<file path="config.mk">
export PLATFORM = ihp-sg13g2
export DESIGN_NAME = instr_fetch
export DESIGN_NICKNAME = d
export VERILOG_FILES = /design/src/rtl/instr_fetch.sv
export SDC_FILE = /design/constraint.sdc
export NUM_CORES = 1
export LEC_CHECK = 0
export BUFFER_PORTS_ARGS = -buffer_cell sg13g2_buf_2
export CAP_MARGIN = 20
export CORE_UTILIZATION = 40
export DETAILED_ROUTE_END_ITERATION = 12
export PLACE_DENSITY = 0.7
export SKIP_CTS_REPAIR_TIMING = 1
export SKIP_LAST_GASP = 1
export SYNTH_ARGS = -nofsm -noshare
export SYNTH_HDL_FRONTEND = slang
export SYNTH_SLANG_ARGS = --single-unit
</file>
<file path="constraint.sdc">
create_clock -name clk -period 1.85 [get_ports clk]
set_input_delay 0.185 -clock clk [delete_from_list [all_inputs] [get_ports clk]]
set_output_delay 0.185 -clock clk [all_outputs]
set_load 0.02 [all_outputs]
</file>
<file path="src/rtl/instr_fetch.sv">
`default_nettype none
// ============================================================================
// Module   : instr_fetch
// Brief    : PC + credit-gated memory requests feeding a {pc, instr} FIFO.
// Revision : 1.0 - initial release
// ============================================================================
module instr_fetch #(
  parameter logic [31:0] RESET_PC = 32'h0000_0000,
  parameter int          DEPTH    = 2
) (
  input  logic        clk,
  input  logic        rst,
  output logic [31:0] iaddr,
  output logic        cs_n,
  input  logic [31:0] instrCode,
  input  logic        redirect_valid,
  input  logic [31:0] redirect_pc,
  output logic        if_valid,
  input  logic        if_ready,
  output logic [31:0] if_instr,
  output logic [31:0] if_pc,
  output logic        misalign
);

  localparam int               PTR_W      = $clog2(DEPTH);
  localparam int               CNT_W      = $clog2(DEPTH + 1);
  localparam logic [PTR_W-1:0] C_LAST_PTR = PTR_W'(DEPTH - 1);
  localparam logic [CNT_W:0]   C_DEPTH    = (CNT_W + 1)'(DEPTH);

  logic [31:0]      r_pc;
  logic             r_inflight;
  logic [CNT_W-1:0] r_count;
  logic [PTR_W-1:0] r_rd_ptr;
  logic [PTR_W-1:0] r_wr_ptr;
  logic             r_misalign;
  logic [31:0]      r_q_pc    [DEPTH];
  logic [31:0]      r_q_instr [DEPTH];

  logic             w_pop;
  logic             w_push;
  logic             w_issue;
  logic [CNT_W:0]   w_occupancy;

  function automatic logic [PTR_W-1:0] ptr_next(input logic [PTR_W-1:0] p);
    return (p == C_LAST_PTR) ? '0 : p + PTR_W'(1);
  endfunction

  assign w_pop       = if_valid & if_ready;
  assign w_push      = r_inflight & ~redirect_valid;
  // Credit counts the in-flight word as already occupying a slot.
  assign w_occupancy = {1'b0, r_count} + {{CNT_W{1'b0}}, r_inflight}
                     - {{CNT_W{1'b0}}, w_pop};
  assign w_issue     = rst & ~redirect_valid & (w_occupancy < C_DEPTH);

  assign cs_n     = ~w_issue;
  assign iaddr    = r_pc;
  assign if_valid = (r_count != '0);
  assign if_pc    = if_valid ? r_q_pc[r_rd_ptr]    : 32'd0;
  assign if_instr = if_valid ? r_q_instr[r_rd_ptr] : 32'd0;
  assign misalign = r_misalign;

  always_ff @(posedge clk or negedge rst) begin
    if (!rst) begin
      r_pc       <= RESET_PC;
      r_inflight <= 1'b0;
      r_count    <= '0;
      r_rd_ptr   <= '0;
      r_wr_ptr   <= '0;
      r_misalign <= 1'b0;
    end else if (redirect_valid) begin
      r_pc       <= {redirect_pc[31:2], 2'b00};
      r_inflight <= 1'b0;
      r_count    <= '0;
      r_rd_ptr   <= '0;
      r_wr_ptr   <= '0;
      if (redirect_pc[1:0] != 2'b00) begin
        r_misalign <= 1'b1;
      end
    end else begin
      if (w_issue) begin
        r_pc <= r_pc + 32'd4;
      end
      r_inflight <= w_issue;
      if (w_push) begin
        r_wr_ptr <= ptr_next(r_wr_ptr);
      end
      if (w_pop) begin
        r_rd_ptr <= ptr_next(r_rd_ptr);
      end
      if (w_push && !w_pop) begin
        r_count <= r_count + CNT_W'(1);
      end else if (w_pop && !w_push) begin
        r_count <= r_count - CNT_W'(1);
      end
    end
  end

  // r_pc has already advanced past the word being returned.
  always_ff @(posedge clk) begin
    if (w_push) begin
      r_q_pc[r_wr_ptr]    <= r_pc - 32'd4;
      r_q_instr[r_wr_ptr] <= instrCode;
    end
  end

endmodule
`default_nettype wire
</file>
==> results of run 1 <==
power breakdown:
group	total (W)	internal, W	switching (W)
Combinational	0.00163	0.000784	0.000844
Sequential	0.00637	0.00599	0.000380
Clock	0.00371	0.00256	0.00115
Total	0.0117	0.00934	0.00238
area by class of cell:
cell class | instances | area share (%)
flip-flops and latches | 160 | 38.7
multi-input cells | 689 | 34.2
tie cells | 128 | 4.59
clock buffers | 49 | 7.43
inverters | 19 | 0.511
repair buffers | 316 | 14.6
worst max-delay path by stage:
stage	to	start	cells past startpoint
after floorplan	iaddr[28]	iaddr[12]	7
after global placement	r_q_pc[0][29]	iaddr[12]	7
after detailed placement	r_q_pc[1][29]	iaddr[12]	7
after CTS	cs_n	r_inflight	5
after global routing	if_instr[12]	r_rd_ptr	6
final	cs_n	r_inflight	5
sequential cells by signal (all words and copies together) (netlist names):
signal / count
iaddr: 30
misalign: 1
r_count: 2
r_inflight: 1
r_q_instr: 64
r_q_pc: 60
r_rd_ptr: 1
r_wr_ptr: 1
placed cells by master, fill, tap and decap left out:
cell and instances:
and4_1 3, buf_2 164, inv_1 19, nand3_1 42
buf_16 16, tielo 4, dfrbpq_1 160, or3_1 1
a21o_1 7, a221oi_1 1, and2_1 6, nor2b_1 25
o21ai_1 99, buf_8 34, nand4_1 18, or4_1 21
mux2_1 64, nor3_1 15, buf_1 113, a21oi_1 73
xnor2_1 21, dlygate4sd3_1 37, buf_4 1, tiehi 124
nor2_2 1, nand2b_1 69, xor2_1 5, and3_1 2
nor4_2 2, or4_2 3, nand2_1 161, or2_2 1
or2_1 4, nor4_1 9, nor2_1 27, a22oi_1 9
Yosys cell counts (all sizes together):
| master | number | share of area [%] |
|---|---|---|
| nand2 | 161 | 7.4 |
| nand4 | 18 | 1.2 |
| o21ai | 99 | 5.7 |
| a21o | 7 | 0.56 |
| nor2 | 28 | 1.3 |
| nor2b | 25 | 1.4 |
| dfrbpq | 160 | 50 |
| a221oi | 1 | 0.092 |
| buf | 98 | 5.6 |
| and2 | 6 | 0.35 |
| and3 | 2 | 0.16 |
| mux2 | 64 | 7.4 |
| tiehi | 1 | 0.046 |
| dlygate4sd2 | 1 | 0.092 |
| xor2 | 5 | 0.46 |
| nand3 | 42 | 2.4 |
| a22oi | 9 | 0.62 |
| nor3 | 15 | 0.86 |
| or4 | 24 | 2.2 |
| xnor2 | 21 | 1.9 |
| or2 | 5 | 0.30 |
| nor4 | 11 | 0.90 |
| or3 | 1 | 0.081 |
| nand2b | 69 | 4.0 |
| inv | 19 | 0.66 |
| a21oi | 73 | 4.2 |
| tielo | 1 | 0.046 |
| and4 | 3 | 0.28 |
through the flow:
stage / total power (W) / utilization, % / instances
floorplan: 0.00742 / - / 1095
global placement: 0.00792 / 46.5 / 1275
detailed placement: 0.00799 / 46.5 / 1275
CTS: 0.0117 / 50.4 / 1324
global route: 0.0122 / 52.0 / 1361
finish: 0.0117 / 52.0 / 1361
kinds of logic after synthesis:
family                 Yosys count  synth area share (%)
AO/OA/AOI/OAI                  189                  11.2
XOR/XNOR                        26                  2.39
buffers and inverters          118                  6.36
flip-flops                     160                  49.7
multiplexers                    64                  7.36
other                            2                0.0920
AND/OR/NAND/NOR                410                  22.9
worst register-to-register path, stage by stage, from the launching register on:
cell	delay, ns
dfrbpq_1	0.24
buf_1	0.12
nor4_1	0.31
and2_1	0.18
and3_1	0.19
buf_1	0.19
nand4_1	0.15
nand3_1	0.07
metal layers:
layer	routed length (um)	part of all wire, %	up-vias	GRT usage [%]
Metal1	-	-	4080	-
Metal2	17800	52	3423	19.4
Metal3	15500	46	111	13.6
Metal4	632	1.9	0	0.112
Metal5	0	0	-	0
==> flow_summary.yaml, run 1 <==
placement:
  gp_congestion: 0.530
  post-place-ws_ns: 0.311
  hpwl_mm: 26.5
  port_buffers: 162
  placed_area_um2: 18100
timing:
  fin_setup_tns_ns: 0
  whs_ns: 0.00906
  setup_viol: 0
  min_period_ns: 1.70
  timing.final.ws_setup_ns: 0.153
  finalClockSkew_ns: 0.00503
  relSlewSlack_pct: 86.9
  drv_fanout: 1
  maxSlewViolCount: 0
  max_freq_ghz: 0.589
  hold_viol_final: 0
  post-route-period-util_pct: 91.7
  rsz0062_at_grt: "false"
  worstMarginPinSlew_ns: 0.329
synthesis:
  yosys_warnings: 1
  syn-cell-area_um2: 15800
  ys_ff_latch: 160
  avgSynthCellArea_um2: 16.3
  synthDistinctLibCells: 36
  synthCells: 969
  seq_area_frac_synth_pct: 49.7
global_routing:
  gr-total-overflow: 0
  antenna_found_initial: 0
  grt_pass1_vias: 7883
  grt_pass1_wl_mm: 52.2
  grt_max_degree: 17
  grt_use_total_pct: 8.13
min_path:
  holdCritPathClass: "primary input to register"
  min_to: "iaddr[2]"
  hp-start: "redirect_pc[2]"
  holdPathStages: 3
worst_setup_path:
  worstReg2RegStart: "iaddr[12]"
  worstPathRequired_ns: 1.66
  critPathMaxFanout: 8
  critPathSlowestCell: "a21oi_1"
  slowest_delay_ns: 0.29
  r2r_end: "r_q_pc[1][29]"
  cp.buffers_inverters: 1
  r2r_setup_slack_ns: 0.28
  path_class: "register to output pin"
  timing.reg2reg.worst_path_depth: 7
  cp-start-kind: "register"
  cp-end-kind: "output pin"
  path_delay_family: "simple AND/OR/NAND/NOR gates"
  crit_chain: "nand2b_1 -> a21oi_1 -> nor2_1 -> or2_1 -> buf_2"
  arrival_ns: 1.51
outcome:
  violations: "fanout limit"
  status: "complete, but fails checks"
floorplanning:
  core_area_um2: 39000
  die_w_um: 234
  fp.dieH_um: 234
  num_io_pins: 167
  well_tap_count: 0
  start_util_pct: 40.5
  dieArea_um2: 54600
  rows: 52
routing:
  drt-initial-drc-count: 377
  drt_wl_total_mm: 34.0
  ant_nets: 0
  post_drt_wl_per_cell_um: 25.0
  vias_per_cell: 5.59
  drc_errors: 0
  first_pass_iters: 4
  num_vias: 7614
clock_tree:
  path_clk_slew_ns: 0.03
  cts_sinks: 160
  cts_buffers: 49
  cts_tree: "built"
  cts_buffer_depth: 3
  clock-root-buffer: "buf_8"
  htree_levels: 5
  clk_latency_ns: 0.37
layout:
  drive_above_1_share_pct: 16.3
  antennaDiodeCount: 0
  final-seq-area_um2: 7840
  fin_area_um2: 20200
  multi_input_area_um2: 6920
  finalNetCount: 1431
  area_growth_pct: 28.3
  fill_cells: 2203
power_and_ir_drop:
  vdd_drop_max_uv: 15600
  p_leak_nw: 1300
  powerDensity_nw_per_um2: 579
job:
  cap_violations: 0
Power figures use the tool's default switching activity.
==> run 2: changes to the inputs <==
- CORE_UTILIZATION: 40 -> 55
- PLACE_DENSITY: 0.7 -> 0.89
==> run 2 against run 1 <==
The run still ends with fanout limit unresolved. Clock skew is 0.013 ns higher. First-iteration DRC count is 36% higher. Combinational power about the same. Die area shrank 23%. Worst setup slack better by 0.0060 ns. Maximum frequency is 0.35% higher. Via count increased by 5.2%. Cell area barely moved. Largest cell class unchanged. Final cell count down 0.37%.
==> flow_summary.yaml, run 2 (synthesized netlist as in run 1, its figures left out) <==
floorplanning:
  fp.dieH_um: 204
  well_tap_count: 0
  rows: 44
  die_w_um: 204
  dieArea_um2: 41800
  start_util_pct: 56.1
  core_area_um2: 28100
  num_io_pins: 167
layout:
  finalNetCount: 1426
  final_cell_mix: "buf_2 (168), nand2_1 (161), dfrbpq_1 (160)"
  area_growth_pct: 28.3
  antennaDiodeCount: 0
  final_cells: 1356
  drive_above_1_share_pct: 16.9
  largest-register: "r_q_instr"
  final_common_cell: "buf_2"
  largest_register_ffs: 64
  fin_area_um2: 20200
global_routing:
  grt_pass1_wl_mm: 52.4
  gr-total-overflow: 0
  grt_use_total_pct: 10.8
  antenna_found_initial: 0
  grt_pass1_vias: 7920
  grt_max_degree: 17
timing:
  fin_setup_tns_ns: 0
  worstMarginPinSlew_ns: 0.657
  setup_viol: 0
  post-route-period-util_pct: 91.4
  hold_viol_final: 0
  finalClockSkew_ns: 0.0175
  maxSlewViolCount: 0
  timing.final.ws_setup_ns: 0.159
  min_period_ns: 1.69
  drv_fanout: 1
  relSlewSlack_pct: 73.8
  rsz0062_at_grt: "false"
  whs_ns: 0.00307
  max_freq_ghz: 0.591
routing:
  drc_errors: 0
  first_pass_iters: 5
  post_drt_wl_per_cell_um: 25.7
  drt_wl_total_mm: 34.8
  vias_per_cell: 5.90
  drt-initial-drc-count: 514
  num_vias: 8007
  ant_nets: 0
worst_setup_path:
  timing.reg2reg.worst_path_depth: 6
  worstPathRequired_ns: 2.09
  critPathMaxFanout: 8
  arrival_ns: 1.93
  cp-end-kind: "register"
  cp-start-kind: "register"
  path_class: "register to register"
placement:
  dp.cells: 1272
  placed_area_um2: 18200
  port_buffers: 162
  gp_congestion: 0.534
  hpwl_mm: 26.3
  post-place-ws_ns: 0.300
clock_tree:
  path_clk_slew_ns: 0.03
  cts_tree: "built"
  clk_latency_ns: 0.38
  clock-root-buffer: "buf_8"
  htree_levels: 5
  cts_buffers: 49
  cts_buffer_depth: 3
  cts_sinks: 160
job:
  cap_violations: 0
outcome:
  status: "complete, but fails checks"
  violations: "fanout limit"
power_and_ir_drop:
  p_leak_nw: 646
  powerDensity_nw_per_um2: 581
  vdd_drop_max_uv: 18200
min_path:
  holdPathStages: 3
  holdCritPathClass: "primary input to register"
run 2: worst paths after layout:
| check | from | endpoint | slack, ns |
|---|---|---|---|
| setup / recovery | iaddr[7] | r_q_pc[1][30] | 0.16 |
| hold / removal | redirect_pc[26] | iaddr[26] | 0.003 |
| setup reg to reg | iaddr[7] | r_q_pc[1][30] | 0.16 |
| hold reg to reg | r_q_pc[1][23] | r_q_pc[1][23] | 0.28 |
| max in group asynchronous | rst | r_rd_ptr | 1.08 |
| min in group asynchronous | rst | r_count[1] | 0.05 |
run 2: per-stage QoR:
| stage | utilization [%] | power [W] |
|---|---|---|
| after global routing | 72.0 | 0.0122 |
| final | 72.0 | 0.0118 |
| after detailed placement | 64.6 | 0.00800 |
| after global placement | 64.6 | 0.00789 |
| after floorplan | - | 0.00742 |
| after CTS | 70.0 | 0.0117 |
run 2: final cells by class:
class                           instances  area (um2)
Inverter                               19         103
Clock buffer                           49        1500
Timing Repair Buffer                  311        2940
Multi-Input combinational cell        689        6920
Tie cell                              128         929
Fill cell                            1238        7870
Sequential cell                       160        7840
run 2: per-layer routing:
layer | share of wire [%] | routed length [um] | track usage, % | up-vias
Metal1 | - | - | - | 4081
Metal2 | 53 | 18300 | 27.0 | 3623
Metal3 | 43 | 14900 | 16.9 | 297
Metal4 | 4.7 | 1620 | 0.341 | 6
Metal5 | 0.055 | 19 | 0 | -
run 2: critical path: stages, from the launching register on:
cell      delay (ns)
dfrbpq_1        0.24
nor4_1          0.39
and2_1          0.24
and3_1          0.25
buf_1           0.20
nand4_1         0.16
nand3_1         0.07
run 2: report_power, final:
group / switching (W) / internal [W]
Sequential: 0.000418 / 0.00599
Clock: 0.00114 / 0.00256
Combinational: 0.000863 / 0.000786
Total: 0.00242 / 0.00934
==> run 3: changes to the inputs <==
- CORE_MARGIN: unset -> 20
- clock period: 1.85 -> 1.63 ns (I/O delays scaled with it)
==> run 3 against run 2 <==
The flow still finishes with violations (fanout limit). Highest routed layer unchanged. Via count grew 1.6%. Register-to-register slack lost 0.12 ns. Core utilization grew 1.6 points. Sequential power grew 13%. Global-route usage shrank 0.59 points. Non-clock buffer count grew 28. First-iteration DRC count shrank 15%. Final cell count grew 2.1%. Flip-flop and latch count is the same. Sequential share of layout area shrank 0.86 points.
==> flow_summary.yaml, run 3 (synthesized netlist as in run 1, its figures left out) <==
outcome:
  status: "complete, but fails checks"
  violations: "fanout limit"
clock_tree:
  htree_levels: 5
  cts_tree: "built"
  cts_buffers: 49
  clk_latency_ns: 0.37
  path_clk_slew_ns: 0.03
  clock-root-buffer: "buf_8"
  cts_sinks: 160
  cts_buffer_depth: 3
worst_setup_path:
  critPathMaxFanout: 6
  path_class: "register to register"
  slowest_delay_ns: 0.35
  worstPathRequired_ns: 1.86
  critPathSlowestCell: "nor4_1"
  cp-end-kind: "register"
  cp.buffers_inverters: 1
  path_delay_family: "simple AND/OR/NAND/NOR gates"
  cp-start-kind: "register"
  arrival_ns: 1.82
  crit_chain: "nor4_1 -> buf_1 -> nand4_1 -> nor3_1 -> xnor2_1 -> o21ai_1"
power_and_ir_drop:
  combPwrFrac_pct: 14.5
  swShare_pct: 20.6
  p_leak_nw: 631
  clkPwrFrac_pct: 31.3
  cell_internal_pwr_w: 0.0106
  power_w: 0.0134
  switching_power_w: 0.00276
  seqPwrFrac_pct: 54.2
  powerDensity_nw_per_um2: 647
  vdd_drop_max_uv: 13000
job:
  cap_violations: 0
layout:
  area_growth_pct: 31.2
  antennaDiodeCount: 0
  final_common_cell: "buf_2"
  multi_input_area_um2: 6930
  drive_above_1_share_pct: 17.1
  largest_register_ffs: 64
  largest-register: "r_q_instr"
  finalNetCount: 1454
  final-seq-area_um2: 7840
  final_core_util_pct: 73.7
  fin_area_um2: 20700
  final_cell_mix: "buf_2 (173), nand2_1 (161), dfrbpq_1 (159)"
  fill_cells: 1185
timing:
  setup_viol: 0
  maxSlewViolCount: 0
  drv_fanout: 1
  max_freq_ghz: 0.630
  min_period_ns: 1.59
  rsz0062_at_grt: "true"
  finalClockSkew_ns: 0.00727
  post-route-period-util_pct: 97.4
  hold_viol_final: 0
  worstMarginPinSlew_ns: 0.382
  relSlewSlack_pct: 84.8
floorplanning:
  dieArea_um2: 43800
  start_util_pct: 56.1
  num_io_pins: 167
  fp.dieH_um: 209
  rows: 44
  core_area_um2: 28100
  well_tap_count: 0
  die_w_um: 209
routing:
  wl_metal2_mm: 19.0
  vias_per_cell: 5.88
  post_drt_wl_per_cell_um: 26.3
  drt_wl_total_mm: 36.3
  ant_nets: 0
  metal3RoutedLength_mm: 15.3
  drt-initial-drc-count: 437
  drc_errors: 0
  first_pass_iters: 4
  num_vias: 8138
  metal4_length_mm: 2.01
placement:
  port_buffers: 162
  gp_congestion: 0.557
  placed_area_um2: 18200
  hpwl_mm: 26.6
global_routing:
  grt_use_total_pct: 10.2
  grt_pass1_vias: 7802
  grt_pass1_wl_mm: 52.4
  grt_max_degree: 17
  gr-total-overflow: 0
  antenna_found_initial: 0
min_path:
  holdCritPathClass: "primary input to register"
run 3: path summary, 6_finish.rpt:
check	startpoint	end	slack, ns	cells past startpoint
min in group asynchronous	rst	r_count[1]	0.39	2
hold / removal	redirect_pc[22]	iaddr[22]	0.009	3
setup reg to reg	iaddr[12]	r_q_pc[1][22]	0.04	6
setup / recovery	iaddr[12]	r_q_pc[1][22]	0.04	6
hold reg to reg	misalign	misalign	0.28	1
max in group asynchronous	rst	iaddr[16]	0.43	5
run 3: metal layers:
metal   part of all wire [%]  vias up  track usage [%]
Metal4                   5.5        5           0.0907
Metal2                    52     3689             25.9
Metal3                    42      319             15.9
Metal1                     -     4125                -
Metal5                 0.047        -                0
run 3: tightest hold or removal path, stage by stage:
cell	delay [ns]
buf_2	0.06
nand2_1	0.05
nand3_1	0.07
run 3: power by group through the flow:
stage / sequential [W] / clock, W / combinational [W]
finish: 0.00726 / 0.00420 / 0.00194
global route: 0.00734 / 0.00440 / 0.00214
CTS: 0.00725 / 0.00422 / 0.00182
detailed placement: 0.00729 / 0 / 0.00179
global placement: 0.00724 / 0 / 0.00172
floorplan: 0.00714 / 0 / 0.00128
run 3: final cells by class:
cell class	instances	share of cell area, %
clock buffers	49	7.27
inverters	19	0.500
multi-input cells	689	33.5
repair buffers	339	16.4
tie cells	128	4.49
flip-flops and latches	160	37.9
run 3: metrics by stage:
step                      worst slack [ns]  hold WS, ns  instances  setup TNS (ns)
final                               0.0421      0.00881       1384               0
after global routing               -0.0576      0.00115       1384          -0.267
after CTS                          -0.0652      -0.0448       1322           -1.21
after detailed placement             0.165        0.276       1273               0
after global placement               0.246        0.272       1273               0
after floorplan                      0.144        0.243       1095               0
